[src/rtl/dsp_aw_channel_pkg.sv]
// Shared definitions for the write-address dispatcher.
// - Default bus field widths and the packed AW payload layout.
// - Slave-select decode helper that clamps out-of-range indices.
package dsp_aw_channel_pkg;

    localparam int SLV_AMT_DEF           = 2;
    localparam int ADDR_WIDTH_DEF        = 32;
    localparam int TRANS_MST_ID_W_DEF    = 5;
    localparam int TRANS_BURST_W_DEF     = 2;
    localparam int TRANS_DATA_LEN_W_DEF  = 3;
    localparam int TRANS_DATA_SIZE_W_DEF = 3;

    localparam int AW_PAYLOAD_W = TRANS_MST_ID_W_DEF + ADDR_WIDTH_DEF + TRANS_BURST_W_DEF
                                + TRANS_DATA_LEN_W_DEF + TRANS_DATA_SIZE_W_DEF;

    // Field order matches the concatenation used on the slave-side outputs.
    typedef struct packed {
        logic [TRANS_MST_ID_W_DEF-1:0]    id;
        logic [ADDR_WIDTH_DEF-1:0]        addr;
        logic [TRANS_BURST_W_DEF-1:0]     burst;
        logic [TRANS_DATA_LEN_W_DEF-1:0]  len;
        logic [TRANS_DATA_SIZE_W_DEF-1:0] size;
    } aw_payload_t;

    // Address field values past the last slave are routed to the last slave.
    function automatic int slv_decode(input int field, input int slv_amt);
        if (field >= slv_amt) begin
            return slv_amt - 1;
        end else begin
            return field;
        end
    endfunction

endpackage

[src/rtl/axi_skid_buffer.sv]
// Two-entry skid buffer with valid/ready on both sides.
// - in_ready_o is driven purely from the skid-entry flop, so the upstream
//   ready never depends combinationally on out_ready_i.
// - Entries leave in arrival order; full rate when downstream is ready.
// Ports: clk, rst_n (synchronous, active-low), in_valid_i/in_ready_o/in_data_i,
//        out_valid_o/out_ready_i/out_data_o.
module axi_skid_buffer #(
    parameter int DATA_WIDTH = 8
) (
    input  logic                  clk,
    input  logic                  rst_n,
    input  logic                  in_valid_i,
    output logic                  in_ready_o,
    input  logic [DATA_WIDTH-1:0] in_data_i,
    output logic                  out_valid_o,
    input  logic                  out_ready_i,
    output logic [DATA_WIDTH-1:0] out_data_o
);

    logic                  main_valid_q, main_valid_d;
    logic                  skid_valid_q, skid_valid_d;
    logic [DATA_WIDTH-1:0] main_data_q, main_data_d;
    logic [DATA_WIDTH-1:0] skid_data_q, skid_data_d;
    logic                  push_s;
    logic                  pop_s;

    assign in_ready_o  = ~skid_valid_q;
    assign out_valid_o = main_valid_q;
    assign out_data_o  = main_data_q;

    // Next-state for the main/skid entries from the push and pop strobes.
    always_comb begin
        main_valid_d = main_valid_q;
        main_data_d  = main_data_q;
        skid_valid_d = skid_valid_q;
        skid_data_d  = skid_data_q;
        push_s       = in_valid_i & ~skid_valid_q;
        pop_s        = main_valid_q & out_ready_i;
        if (pop_s) begin
            if (skid_valid_q) begin
                // push cannot happen here: in_ready_o is low while skid is valid
                main_data_d  = skid_data_q;
                skid_valid_d = 1'b0;
            end else if (push_s) begin
                main_data_d  = in_data_i;
            end else begin
                main_valid_d = 1'b0;
            end
        end else if (push_s) begin
            if (main_valid_q) begin
                skid_valid_d = 1'b1;
                skid_data_d  = in_data_i;
            end else begin
                main_valid_d = 1'b1;
                main_data_d  = in_data_i;
            end
        end else begin
            main_valid_d = main_valid_q;
        end
    end

    // Entry registers with synchronous active-low reset.
    always_ff @(posedge clk) begin
        if (!rst_n) begin
            main_valid_q <= 1'b0;
            skid_valid_q <= 1'b0;
            main_data_q  <= '0;
            skid_data_q  <= '0;
        end else begin
            main_valid_q <= main_valid_d;
            skid_valid_q <= skid_valid_d;
            main_data_q  <= main_data_d;
            skid_data_q  <= skid_data_d;
        end
    end

endmodule

[src/rtl/dsp_aw_channel.sv]
// Write-address dispatcher.
// - Buffers master AW transfers in a two-entry skid buffer, decodes the target
//   slave from the buffered AWADDR and raises that slave's AWVALID.
// - Each slave-side handshake pulses dsp_AW_shift_en_o with the slave index so
//   the B-order and W-order FIFOs record the routing.
// - New AWs are held back while the B-order FIFO is at the outstanding limit or
//   the W-order FIFO is full; a VALID already raised is held until accepted.
// Ports: ACLK_i/ARESETn_i (sync active-low), m_AW* master side, sa_AW* slave
//        side (payload shared, VALID one-hot), sa_B_outst_ctn_i, dsp_W_full_i,
//        dsp_AW_slv_id_o, dsp_AW_shift_en_o.
module dsp_aw_channel
    import dsp_aw_channel_pkg::*;
#(
    parameter int SLV_AMT           = SLV_AMT_DEF,
    parameter int OUTSTANDING_AMT   = 8,
    parameter int OUTST_CTN_W       = $clog2(OUTSTANDING_AMT) + 1,
    parameter int ADDR_WIDTH        = ADDR_WIDTH_DEF,
    parameter int TRANS_MST_ID_W    = TRANS_MST_ID_W_DEF,
    parameter int TRANS_BURST_W     = TRANS_BURST_W_DEF,
    parameter int TRANS_DATA_LEN_W  = TRANS_DATA_LEN_W_DEF,
    parameter int TRANS_DATA_SIZE_W = TRANS_DATA_SIZE_W_DEF,
    parameter int SLV_ID_W          = $clog2(SLV_AMT),
    parameter int SLV_ID_MSB_IDX    = 30,
    parameter int SLV_ID_LSB_IDX    = 30
) (
    input  logic                         ACLK_i,
    input  logic                         ARESETn_i,
    input  logic [TRANS_MST_ID_W-1:0]    m_AWID_i,
    input  logic [ADDR_WIDTH-1:0]        m_AWADDR_i,
    input  logic [TRANS_BURST_W-1:0]     m_AWBURST_i,
    input  logic [TRANS_DATA_LEN_W-1:0]  m_AWLEN_i,
    input  logic [TRANS_DATA_SIZE_W-1:0] m_AWSIZE_i,
    input  logic                         m_AWVALID_i,
    output logic                         m_AWREADY_o,
    output logic [TRANS_MST_ID_W-1:0]    sa_AWID_o,
    output logic [ADDR_WIDTH-1:0]        sa_AWADDR_o,
    output logic [TRANS_BURST_W-1:0]     sa_AWBURST_o,
    output logic [TRANS_DATA_LEN_W-1:0]  sa_AWLEN_o,
    output logic [TRANS_DATA_SIZE_W-1:0] sa_AWSIZE_o,
    output logic [SLV_AMT-1:0]           sa_AWVALID_o,
    input  logic [SLV_AMT-1:0]           sa_AWREADY_i,
    input  logic [OUTST_CTN_W-1:0]       sa_B_outst_ctn_i,
    input  logic                         dsp_W_full_i,
    output logic [SLV_ID_W-1:0]          dsp_AW_slv_id_o,
    output logic                         dsp_AW_shift_en_o
);

    localparam int PAYLOAD_W = TRANS_MST_ID_W + ADDR_WIDTH + TRANS_BURST_W
                             + TRANS_DATA_LEN_W + TRANS_DATA_SIZE_W;
    localparam int FIELD_W   = SLV_ID_MSB_IDX - SLV_ID_LSB_IDX + 1;

    logic [PAYLOAD_W-1:0] in_data_s;
    logic [PAYLOAD_W-1:0] out_data_s;
    logic                 main_valid_s;
    logic [FIELD_W-1:0]   field_s;
    logic [SLV_ID_W-1:0]  slv_id_s;
    logic                 stall_s;
    logic                 offer_s;
    logic                 handshake_s;
    logic [SLV_AMT-1:0]   sa_valid_s;
    logic                 valid_hold_q, valid_hold_d;

    assign in_data_s = {m_AWID_i, m_AWADDR_i, m_AWBURST_i, m_AWLEN_i, m_AWSIZE_i};

    axi_skid_buffer #(
        .DATA_WIDTH (PAYLOAD_W)
    ) u_skid (
        .clk         (ACLK_i),
        .rst_n       (ARESETn_i),
        .in_valid_i  (m_AWVALID_i),
        .in_ready_o  (m_AWREADY_o),
        .in_data_i   (in_data_s),
        .out_valid_o (main_valid_s),
        .out_ready_i (handshake_s),
        .out_data_o  (out_data_s)
    );

    assign {sa_AWID_o, sa_AWADDR_o, sa_AWBURST_o, sa_AWLEN_o, sa_AWSIZE_o} = out_data_s;

    // Decode, stall gating, VALID hold and one-hot slave VALID.
    always_comb begin
        field_s  = sa_AWADDR_o[SLV_ID_MSB_IDX:SLV_ID_LSB_IDX];
        slv_id_s = SLV_ID_W'(slv_decode(int'(field_s), SLV_AMT));
        stall_s  = (sa_B_outst_ctn_i == OUTST_CTN_W'(OUTSTANDING_AMT)) | dsp_W_full_i;
        // Stall only blocks a rising VALID; reset suppresses everything so no
        // push strobe escapes in a reset cycle.
        offer_s      = ARESETn_i & main_valid_s & (~stall_s | valid_hold_q);
        handshake_s  = offer_s & sa_AWREADY_i[slv_id_s];
        valid_hold_d = offer_s & ~handshake_s;
        sa_valid_s   = '0;
        for (int i = 0; i < SLV_AMT; i++) begin
            if (offer_s && (int'(slv_id_s) == i)) begin
                sa_valid_s[i] = 1'b1;
            end else begin
                sa_valid_s[i] = 1'b0;
            end
        end
    end

    assign sa_AWVALID_o      = sa_valid_s;
    assign dsp_AW_shift_en_o = handshake_s;
    assign dsp_AW_slv_id_o   = slv_id_s;

    // Remembers that VALID was offered but not yet accepted.
    always_ff @(posedge ACLK_i) begin
        if (!ARESETn_i) begin
            valid_hold_q <= 1'b0;
        end else begin
            valid_hold_q <= valid_hold_d;
        end
    end

endmodule

[config.mk]
export PLATFORM = ihp-sg13g2
export DESIGN_NAME = dsp_aw_channel
export DESIGN_NICKNAME = d
export VERILOG_FILES = /design/src/rtl/dsp_aw_channel_pkg.sv /design/src/rtl/axi_skid_buffer.sv /design/src/rtl/dsp_aw_channel.sv
export SDC_FILE = /design/constraint.sdc
export NUM_CORES = 1
export LEC_CHECK = 0
export ABC_AREA = 1
export ABC_CLOCK_PERIOD_IN_PS = 1400
export BUFFER_PORTS_ARGS = -buffer_cell sg13g2_buf_2
export CAP_MARGIN = 20
export CORE_MARGIN = 20
export CORE_UTILIZATION = 38
export CTS_CLUSTER_DIAMETER = 40
export DETAILED_ROUTE_END_ITERATION = 8
export HOLD_SLACK_MARGIN = 0.06
export PLACE_DENSITY_LB_ADDON = 0.05
export SLEW_MARGIN = 0
export SYNTH_ARGS = -nofsm -noshare
export SYNTH_HDL_FRONTEND = slang
export SYNTH_SLANG_ARGS = --single-unit
[constraint.sdc]
create_clock -name ACLK_i -period 1.4 [get_ports ACLK_i]
set_clock_uncertainty 0.05 [all_clocks]
set_input_delay 0.21 -clock ACLK_i [delete_from_list [all_inputs] [get_ports ACLK_i]]
set_output_delay 0.21 -clock ACLK_i [all_outputs]
set_load 0.03 [all_outputs]
* Word level (Yosys, flattened, before mapping)
Index checks and enable logic that the tools add are counted.
** Cells by class
- Magnitude comparators :: 1
- Equality and inequality tests :: 4
- Muxes and demuxes :: 13
- Bitwise gates (word level) :: 14
- Reduce and logical (&&, ||, !) cells :: 9
** Operator list (number)
- $mux W45 :: 5
- $reduce_and A3 Y1 :: 3
- $mux W1 :: 8
- $and A1 B1 Y1 :: 6
- $ne A2 B2 Y1 const B :: 3
- $not A1 Y1 :: 6
- $eq A4 B4 Y1 const B :: 1
- $reduce_bool A2 Y1 :: 2
- $logic_and A1 B1 Y1 :: 2
- $lt A1 B2 Y1 const B :: 1
- $or A1 B1 Y1 :: 2
- $reduce_and A2 Y1 :: 1
- $reduce_or A2 Y1 :: 1
** Storage, ports and cells
- Flip-flop bits (word level) :: 93
- Output and inout port bits :: 50
- Logic and storage cells :: 46

* Longest topological paths before layout
Gate-level depths: netlist of run 1.
- Depth in word-level cells :: 9
- Mapped depth :: 16
- Depth with buffers taken out :: 12

* Cells and area by module
From an unflattened synthesis of run 1, not the netlist that was laid out.
** Unflattened totals
- Cells, all modules :: 672
- Area total of the unflattened synthesis :: 10915.4 sq um
** By module, submodules not included
- axi_skid_buffer :: times used 1, cells an instance 650, area an instance 10677.7 sq um
- dsp_aw_channel :: times used 1, cells an instance 22, area an instance 237.7 sq um

* Worst setup path after synthesis of run 1
No wires, ideal clock.
- Path type :: input -> register
- From :: input ARESETn_i
- To :: register u_skid.main_data_q[38], in the netlist u_skid.out_data_o[38]
- Setup time :: 0.117 ns
- Data arrival time :: 1.148 ns
- Data required time :: 1.233 ns
- Slack :: 0.084 ns
- Stages :: 14
- Path buffers :: 5
- Cell sequence :: buf_8 -> nand2_1 -> inv_2 -> nand4_1 -> nand2_2 -> buf_8 -> nand2_2 -> buf_8 -> nand2_1 -> nand2_2 -> buf_8 -> buf_16 -> nor2_2 -> nor2_1
** On the way
- Longest elaborated chain between the ends :: 6
- Elaborated cells between the ends (all ways) :: 8
- Those cells by class :: eq/ne: 1; mux: 1; bitwise: 4; reduce/logical: 2
** Ends and longest elaborated chain
- from (decl) :: RTL line dsp_aw_channel.sv:27 : input logic ARESETn_i,
- $and A1 B1 Y1 (2 in series) :: RTL line dsp_aw_channel.sv:87 : offer_s = ARESETn_i & main_valid_s & (~stall_s | valid_hold_q);
- $and A1 B1 Y1 :: RTL line dsp_aw_channel.sv:88 : handshake_s = offer_s & sa_AWREADY_i[slv_id_s];
- $and A1 B1 Y1 :: RTL line axi_skid_buffer.sv:38 : pop_s = main_valid_q & out_ready_i;
- $ne A2 B2 Y1 (no source line) or $reduce_bool A2 Y1 (tied branches)
- $reduce_and A3 Y1 (no source line)
- to (signal assigned) :: RTL line axi_skid_buffer.sv:72 : main_data_q <= main_data_d;
- to (decl) :: RTL line axi_skid_buffer.sv:22 : logic [DATA_WIDTH-1:0] main_data_q, main_data_d;
Several ways; a longest one is shown, not always the timed one.
A chain may end at the register's enable or synchronous reset.

* Final worst setup path of run 1
- From :: register u_skid.main_valid_q, in the netlist u_skid.out_valid_o
- To :: register u_skid.main_data_q[3], in the netlist u_skid.out_data_o[3]
** On the way
- Longest elaborated chain between the ends :: 6
- Elaborated cells between the ends (all ways) :: 8
- Those cells by class :: eq/ne: 1; mux: 1; bitwise: 4; reduce/logical: 2
** Ends and longest elaborated chain
- from (decl) :: RTL line axi_skid_buffer.sv:20 : logic main_valid_q, main_valid_d;
- from (signal assigned) :: RTL line axi_skid_buffer.sv:70 : main_valid_q <= main_valid_d;
- $and A1 B1 Y1 (2 in series) :: RTL line dsp_aw_channel.sv:87
- $and A1 B1 Y1 :: RTL line dsp_aw_channel.sv:88
- $and A1 B1 Y1 :: RTL line axi_skid_buffer.sv:38
- $ne A2 B2 Y1 (no source line) or $reduce_bool A2 Y1 (tied branches)
- $reduce_and A3 Y1 (no source line)
Several ways; a longest one is shown, not always the timed one.

==> flow_summary_export.csv, run 1 <==
group,metric,value,unit
drt,drt_iter0_markers,161,
pwr,ir_drop,8.18,mV
cells_and_area,finish.utilization,0.570,
placed_design,hpwl,15600,um
timing,holdWs,89.0,ps
placed_design,io_buffers,104,
hold_path,hp-class,"in -> reg",
floorplanning,nWellTaps,0,
timing,relSlewSlack,0.926,
timing,min_period,1410,ps
job,maxCapViolCount,0,
critical_path,worst_setup_path_end_kind,"flop",
cells_and_area,final_common_cell,"nand2_1",
global_route,grt_antenna_before_repair,0,
drt,vias,4817,
cells_and_area,syn2layout_area_growth,44.0,%
cells_and_area,multi_input_area,3690,um2
timing,slew_violations,0,
drt,routedWlPerCell,20.5,um
pwr,p_total,0.00757,W
timing,drv_fanout,1,
critical_path,crit_fanout,7,
cts,clk_path_buf_depth,2,
floorplanning,rows,40,
drt,avgViaCountPerCell,4.88,
run_status,status,"finished with violations",
synthesis,avgSynthCellArea,13.9,um2
timing,rsz0062_at_grt,"yes",
synthesis,synth.cell_area,9370,um2
drt,drc,0,
floorplanning,pin_count,105,
synthesis,ys_warn_count,1,
run_status,violations,"max-fanout violations, negative setup slack",
drt,ant_nets,0,
hold_path,hp-start,"m_AWVALID_i",
cells_and_area,ff_latch_area,4560,um2
synthesis,yosysUniqueCellTypes,18,
cts,cts_buffers,17,
cts,clkTransAtPathRegs,30,ps
global_route,overflow,0,
timing,worst_pin_slew,185,ps
critical_path,cp-startpoint,"u_skid.out_valid_o",
timing,max_freq,708,MHz
pwr,p_per_area,561,nW/um2
cts,cts_max_level,4,
placed_design,gp_congestion,0.550,
timing,hold_viol,0,
floorplanning,die_w,197,um
drt,finalWirelength,20300,um
timing,final-setup-viol-count,1,
cts,cts_sinks,93,
global_route,first_global_vias,5229,
floorplanning,dieArea,38800,um2
floorplanning,core,23700,um2
cells_and_area,diodes,0,
floorplanning,start_util,0.396,
pwr,p_leak,728,nW
synthesis,synth_seq_cells,93,
global_route,grt_pass1_wl,32300,um
cts,cts_root_buf,"buf_8",
cells_and_area,nets,1042,
synthesis,yosysSeqAreaShare,0.486,
critical_path,crit_type,"reg -> reg",
critical_path,cp_data_arrival_time,1550,ps
floorplanning,die_h,197,um
global_route,grt_max_degree,17,
cts,cts_tree,"built",
critical_path,reg2reg_slack,-10,ps
timing,finalSetupTns,-12.9,ps
cts,clock_latency,300,ps
timing,setup_ws,-12.9,ps
critical_path,worst_setup_path_start_kind,"flop",
cells_and_area,fillers,1370,
drt,drt_first_pass_iters,4,
critical_path,worstReg2RegStart,"u_skid.out_valid_o",
cells_and_area,mostFrequentLayoutCells,"nand2_1, buf_2, inv_1, tiehi",
global_route,track_usage,0.0712,
synthesis,netlist_instances,674,
cells_and_area,drive_gt1_frac,0.242,
timing,finalCritPeriodShare,1.01,
critical_path,critical_path_required,1540,ps
[synth_stat cells]
master	instances	area share
nand2_1	143	0.11
inv_1	95	0.055
dfrbpq_1	93	0.49
nand3_1	91	0.088
nor2_1	57	0.044
o21ai_1	47	0.045
a21oi_1	46	0.045
nor2_2	40	0.046
buf_1	23	0.018
buf_2	20	0.019
buf_16	4	0.019
buf_8	4	0.010
nand2_2	4	0.0046
buf_4	2	0.0031
nand4_1	2	0.0023
a22oi_1	1	0.0012
inv_2	1	0.00077
tiehi	1	0.00077
[report_power, final]
group | switching (W) | total [W] | internal (W)
registers | 0.0000724 | 0.00395 | 0.00388
clock network | 0.000813 | 0.00253 | 0.00172
logic | 0.000581 | 0.00108 | 0.000502
total | 0.00147 | 0.00757 | 0.00610
[metal layers]
layer   vias up  wire length (um)  GRT usage
Metal3       20              9470      0.124
Metal5        -                 0          0
Metal4        0               122          0
Metal2     2094             10700      0.165
Metal1     2703                 -          -
[worst paths after layout]
kind                           endpoint  depth (start not counted)
setup / recovery   u_skid.out_data_o[3]                         13
hold / removal      u_skid.skid_valid_q                          3
setup reg to reg   u_skid.out_data_o[3]                         13
hold reg to reg   u_skid.skid_data_q[6]                          2
[registers in the layout (all words and copies together), names as in the netlist]
signal / count
u_skid.skid_valid_q: 1
u_skid.skid_data_q: 45
valid_hold_q: 1
u_skid.out_data_o: 45
u_skid.out_valid_o: 1
[layout make-up]
cell class / count / share of cell area
tie cells: 93 / 0.0500
repair buffers: 255 / 0.243
inverters: 96 / 0.0389
multi-input cells: 431 / 0.273
clock buffers: 17 / 0.0555
flip-flops and latches: 93 / 0.338
clock inverters: 3 / 0.00121
[what timing repair did]
item | CTS | global route
gates resized for setup | 12 | 45
hold buffers | 45 | 0
endpoints found under the hold margin | 45 | 0
pin swaps | 4 | 11
setup endpoints to repair | 1 | 86
setup buffers | 8 | 15
[per-stage QoR]
step	std cells	cell area, um2	setup slack, ps
CTS	979	13100	-5.06
detailed placement	906	11400	-115
global placement	906	11400	-88.7
finish	988	13500	-12.9
floorplan	766	10000	84.1
global route	988	13500	-84.5
[logic make-up after synthesis]
kind of cell	after synthesis	share of synthesized area
buffers and inverters	149	0.126
AO/OA/AOI/OAI	94	0.0912
AND/OR/NAND/NOR	337	0.296
flip-flops	93	0.486
other	1	0.000774
[critical path, stage by stage, from the launching register on]
cell      delay (ps)
dfrbpq_2         190
nand2_2           60
inv_2             50
nand4_1          160
nand2_2           90
buf_8             90
nand2_2           50
buf_2            120
buf_8            100
buf_2             80
nand2_1           50
nand2_1           80
nor2_2            80
nor2_2            50
Power figures use the tool's default switching activity.
==> run 2: changes to the inputs <==
--- a/config.mk
+++ b/config.mk
@@ -9,6 +9,8 @@
 export ABC_CLOCK_PERIOD_IN_PS = 1400
 export BUFFER_PORTS_ARGS = -buffer_cell sg13g2_buf_2
 export CAP_MARGIN = 20
+export CELL_PAD_IN_SITES_DETAIL_PLACEMENT = 0
+export CELL_PAD_IN_SITES_GLOBAL_PLACEMENT = 1
 export CORE_MARGIN = 20
 export CORE_UTILIZATION = 38
 export CTS_CLUSTER_DIAMETER = 40
==> run 2 against run 1 <==
Against the previous run:
- the flow finishes with violations (max-fanout violations)
- sequential share of layout area about the same
- total power increased by 0.41%
- global-route usage about the same
- worst hold slack improved by 130 ps
- maximum frequency increased by 1.6%
- critical path type unchanged
- largest cell class unchanged
==> flow_summary_export.csv, run 2 (synthesis results as in run 1) <==
group,metric,value,unit
drt,drt_first_pass_iters,4,
critical_path,cp_num_buf_inv,5,
cts,clk_path_buf_depth,2,
floorplanning,die_w,197,um
timing,finalCritPeriodShare,0.993,
cells_and_area,drive_gt1_frac,0.239,
cells_and_area,syn2layout_area_growth,43.9,%
global_route,grt_antenna_before_repair,0,
global_route,track_usage,0.0713,
run_status,violations,"max-fanout violations",
timing,worst_pin_slew,207,ps
critical_path,crit_family,"simple AND/OR/NAND/NOR gates",
drt,ant_nets,0,
drt,finalWirelength,20200,um
timing,min_period,1390,ps
cells_and_area,mostFrequentLayoutCells,"nand2_1, buf_2, inv_1, tiehi, dfrbpq_1",
critical_path,reg2reg_slack,9,ps
cells_and_area,nets,1040,
cts,cts_max_level,4,
hold_path,hold_depth,4,
floorplanning,dieArea,38800,um2
critical_path,critical_path_required,1540,ps
critical_path,cp_slowest_stage_delay,190,ps
floorplanning,die_h,197,um
critical_path,crit_top_cell,"nand2_2",
run_status,status,"finished with violations",
critical_path,crit_type,"reg -> reg",
critical_path,r2r_cells,13,
critical_path,cp.depth,13,
drt,avgViaCountPerCell,4.89,
timing,drv_fanout,1,
cells_and_area,finish.utilization,0.570,
critical_path,crit_fanout,8,
drt,routedWlPerCell,20.5,um
timing,rsz0062_at_grt,"yes",
hold_path,hp-class,"in -> reg",
floorplanning,pin_count,105,
timing,slew_violations,0,
drt,vias,4821,
global_route,first_global_vias,5181,
critical_path,cp_slowest_cell,"nand4_1",
placed_design,gp_congestion,0.534,
timing,hold_viol,0,
timing,final-setup-viol-count,0,
timing,max_freq,719,MHz
cts,clkTransAtPathRegs,30,ps
placed_design,io_buffers,104,
cells_and_area,diodes,0,
drt,drc,0,
global_route,overflow,0,
pwr,ir_drop,22.4,mV
cells_and_area,final_common_cell,"nand2_1",
critical_path,worst_setup_path_start_kind,"flop",
drt,drt_iter0_markers,197,
floorplanning,start_util,0.396,
job,maxCapViolCount,0,
timing,relSlewSlack,0.918,
timing,holdWs,222,ps
critical_path,worst_setup_path_end_kind,"flop",
pwr,p_per_area,563,nW/um2
cells_and_area,fillers,1353,
cts,cts_sinks,93,
pwr,p_leak,731,nW
cts,clock_latency,300,ps
floorplanning,core,23700,um2
critical_path,cp_data_arrival_time,1530,ps
cts,cts_tree,"built",
cts,cts_root_buf,"buf_8",
floorplanning,rows,40,
cts,cts_buffers,17,
critical_path,path_cells,"nand2_2 -> inv_2 -> nand4_1 -> nand2_2 -> buf_8 -> nand2_2 -> buf_4 -> buf_8 -> buf_4 -> nand2_1 -> nand2_1 -> nor2_2 -> nor2_2",
placed_design,hpwl,15800,um
global_route,grt_pass1_wl,32200,um
global_route,grt_max_degree,17,
floorplanning,nWellTaps,0,
## run 2: worst paths after layout
check                           end                    from
min reg2reg  u_skid.skid_data_q[19]  u_skid.skid_data_q[19]
max            u_skid.out_data_o[6]      u_skid.out_valid_o
max reg2reg    u_skid.out_data_o[6]      u_skid.out_valid_o
min           u_skid.out_data_o[10]               ARESETn_i
## run 2: timing repair
action	CTS	global route
setup endpoints to repair	1	64
pin swaps	16	22
gates resized for setup	18	29
setup buffers	9	10
endpoints found under the hold margin	46	0
hold buffers	46	0
## run 2: per-layer routing
metal   routed length, um  global-route usage  up-vias  share of wire
Metal4                 71                   0        0         0.0035
Metal5                  0                   0        -              0
Metal1                  -                   -     2700              -
Metal3               8770               0.112       22           0.43
Metal2              11400               0.181     2099           0.56
## run 2: power breakdown
| part | switching [W] | internal (W) |
|---|---|---|
| clock network | 0.000818 | 0.00172 |
| logic | 0.000586 | 0.000524 |
| registers | 0.0000720 | 0.00388 |
| total | 0.00148 | 0.00612 |
## run 2: worst register-to-register path, delay by kind of cell (launching register included)
family | cells | stage delay, ps
flops | 1 | 180
simple gates | 8 | 630
buf+inv | 5 | 410
## run 2: final cells by class
type                            instances  area (um2)  area share
Multi-Input combinational cell        431        3680       0.273
Inverter                               96         530      0.0393
Clock inverter                          3        16.3     0.00121
Sequential cell                        93        4560       0.338
Tie cell                               93         675      0.0500
Clock buffer                           17         749      0.0555
Timing Repair Buffer                  253        3280       0.243
## run 2: metrics by stage
stage / total power [W] / setup slack (ps) / instance area (um2) / instances / setup TNS, ps
6_report: 0.00760 / 9.16 / 13500 / 986 / 0
5_1_grt: 0.00789 / -67.5 / 13500 / 986 / -1610
4_1_cts: 0.00763 / 2.07 / 13200 / 979 / 0
3_5_place_dp: 0.00495 / -120 / 11500 / 906 / -5480
3_3_place_gp: 0.00493 / -45.7 / 11500 / 906 / -1460
2_1_floorplan: 0.00456 / 84.1 / 10000 / 766 / 0
==> run 3: changes to the inputs <==
--- a/config.mk
+++ b/config.mk
@@ -5,10 +5,9 @@
 export SDC_FILE = /design/constraint.sdc
 export NUM_CORES = 1
 export LEC_CHECK = 0
-export ABC_AREA = 1
 export ABC_CLOCK_PERIOD_IN_PS = 1400
 export BUFFER_PORTS_ARGS = -buffer_cell sg13g2_buf_2
-export CAP_MARGIN = 20
+export CAP_MARGIN = 0
 export CELL_PAD_IN_SITES_DETAIL_PLACEMENT = 0
 export CELL_PAD_IN_SITES_GLOBAL_PLACEMENT = 1
 export CORE_MARGIN = 20
==> run 3 against run 2 <==
Against the previous run:
- the run still ends with max-fanout violations unresolved
- sequential share of layout area rose by 0.75 points
- combinational power rose by 4%
- worst hold slack got worse by 99 ps
- first-iteration DRC count grew 7.1%
- wire length grew 15%
- final area down 2.2%
- largest power group unchanged
- highest routed layer unchanged
==> flow_summary_export.csv, run 3 <==
group,metric,value,unit
run_status,status,"finished with violations",
run_status,violations,"max-fanout violations",
pwr,p_per_area,581,nW/um2
synthesis,synth.cell_area,10500,um2
timing,min_period,1310,ps
critical_path,worst_setup_path_end_kind,"primary output",
job,maxCapViolCount,0,
global_route,track_usage,0.0745,
placed_design,gp_congestion,0.510,
cells_and_area,multi_input_area,4880,um2
cts,clkTransAtPathRegs,30,ps
drt,drt_first_pass_iters,4,
critical_path,critical_path_required,1140,ps
placed_design,hpwl,18600,um
global_route,grt_antenna_before_repair,0,
critical_path,cp_data_arrival_time,1050,ps
critical_path,worst_setup_path_start_kind,"flop",
global_route,grt_max_degree,17,
hold_path,hp-class,"in -> reg",
cells_and_area,drive_gt1_frac,0.162,
floorplanning,nWellTaps,0,
critical_path,crit_fanout,7,
cells_and_area,diodes,0,
floorplanning,pin_count,105,
timing,rsz0062_at_grt,"no",
synthesis,synth.cells.most_frequent,"nor2_1, dfrbpq_1, o21ai_1, and2_1, inv_1",
pwr,ir_drop,10.9,mV
cells_and_area,fillers,1641,
drt,vias,5301,
floorplanning,die_h,207,um
synthesis,netlist_instances,706,
synthesis,yosys_most_used_dff,"dfrbpq_1",
global_route,overflow,0,
cells_and_area,finish.utilization,0.489,
critical_path,crit_type,"reg -> out",
drt,finalWirelength,23300,um
timing,finalCritPeriodShare,0.939,
synthesis,netlist.area_leader.share,0.432,
hold_path,hold_depth,4,
cts,cts_sinks,93,
pwr,p_total,0.00767,W
drt,ant_nets,0,
cts,clock_latency,300,ps
cts,cts_max_level,4,
drt,drt_iter0_markers,211,
cells_and_area,finalInstanceArea,13200,um2
synthesis,yosys.cell_count.top_type,"nor2_1",
floorplanning,core,27000,um2
floorplanning,dieArea,42700,um2
cells_and_area,mostFrequentLayoutCells,"buf_2, nor2_1, o21ai_1, tiehi, dfrbpq_1",
placed_design,io_buffers,104,
drt,avgViaCountPerCell,5.48,
synthesis,synth_area_leaders,"dfrbpq_1, o21ai_1, nor2_1",
cts,cts_tree,"built",
timing,final-setup-viol-count,0,
floorplanning,die_w,207,um
timing,drv_fanout,1,
placed_design,placed_area,12400,um2
floorplanning,rows,43,
critical_path,r2r_cells,7,
drt,drc,0,
synthesis,synth_top_cell_by_area,"dfrbpq_1",
synthesis,synth_seq_cells,93,
synthesis,avgSynthCellArea,14.9,um2
synthesis,yosysUniqueCellTypes,20,
placed_design,dp_worst_setup_slack,23.0,ps
timing,max_freq,760,MHz
cells_and_area,syn2layout_area_growth,25.1,%
timing,setup_ws,85.0,ps
timing,finalSetupTns,0,ps
cells_and_area,ff_latch_area,4560,um2
timing,relSlewSlack,0.910,
timing,hold_viol,0,
synthesis,yosysSeqAreaShare,0.432,
cts,clk_path_buf_depth,2,
cts,cts_root_buf,"buf_8",
global_route,grt_pass1_wl,36500,um
cells_and_area,final_common_cell,"buf_2",
drt,routedWlPerCell,24.1,um
cts,cts_buffers,17,
pwr,p_leak,929,nW
cells_and_area,nets,1022,
floorplanning,start_util,0.391,
global_route,first_global_vias,5454,
timing,worst_pin_slew,226,ps
synthesis,ys_warn_count,1,
timing,slew_violations,0,
[run 3: timing repair]
item / in CTS / in global routing
pin swaps: 1 / 1
setup buffers: 1 / 4
hold buffers: 0 / 0
setup endpoints to repair: 1 / 2
gates resized for setup: 4 / 1
[run 3: cells by family (layout without fill, tap and decap cells)]
logic type / count (synthesis) / after routing / synth area share
buffers and inverters: 136 / 306 / 0.105
other: 1 / 93 / 0.000688
muxes: 46 / 46 / 0.0791
DFF: 93 / 93 / 0.432
AOI/OAI and AO/OA: 190 / 190 / 0.187
and+or+nand+nor: 240 / 240 / 0.197
[run 3: metrics by stage]
stage	instances	hold WS [ps]
2_1_floorplan	798	273
3_3_place_gp	943	250
3_5_place_dp	943	253
4_1_cts	964	98.8
5_1_grt	968	108
6_report	968	124
[run 3: final cells by class]
class,instances,share of cell area
timing repair buffer,220,0.148
multi-input combinational,476,0.370
tie,93,0.0511
inverter,66,0.0272
clock inverter,3,0.00124
sequential,93,0.345
clock buffer,17,0.0568
[run 3: worst max-delay path, cell delays in order, from the launching register on]
cell	delay (ps)
dfrbpq_1	180
mux2_1	140
and3_1	140
and2_2	130
buf_8	90
buf_8	80
[run 3: worst paths after layout]
| path | from | end | slack (ps) |
|---|---|---|---|
| max | u_skid.out_data_o[38] | dsp_AW_shift_en_o | 90 |
| min reg2reg | u_skid.out_data_o[11] | u_skid.out_data_o[11] | 260 |
| max reg2reg | u_skid.out_data_o[38] | u_skid.out_data_o[41] | 100 |
| min | sa_AWREADY_i[0] | u_skid.out_data_o[38] | 120 |
[run 3: where the power goes]
group	internal, W	total [W]	switching [W]
clock network	0.00172	0.00255	0.000829
registers	0.00388	0.00397	0.0000964
logic	0.000462	0.00115	0.000691
[run 3: metal layers]
| metal | vias to the layer above | wire (um) | track usage |
|---|---|---|---|
| Metal4 | 0 | 494 | 0.00116 |
| Metal5 | - | 0 | 0 |
| Metal1 | 2907 | - | - |
| Metal2 | 2317 | 12800 | 0.189 |
| Metal3 | 77 | 9970 | 0.116 |
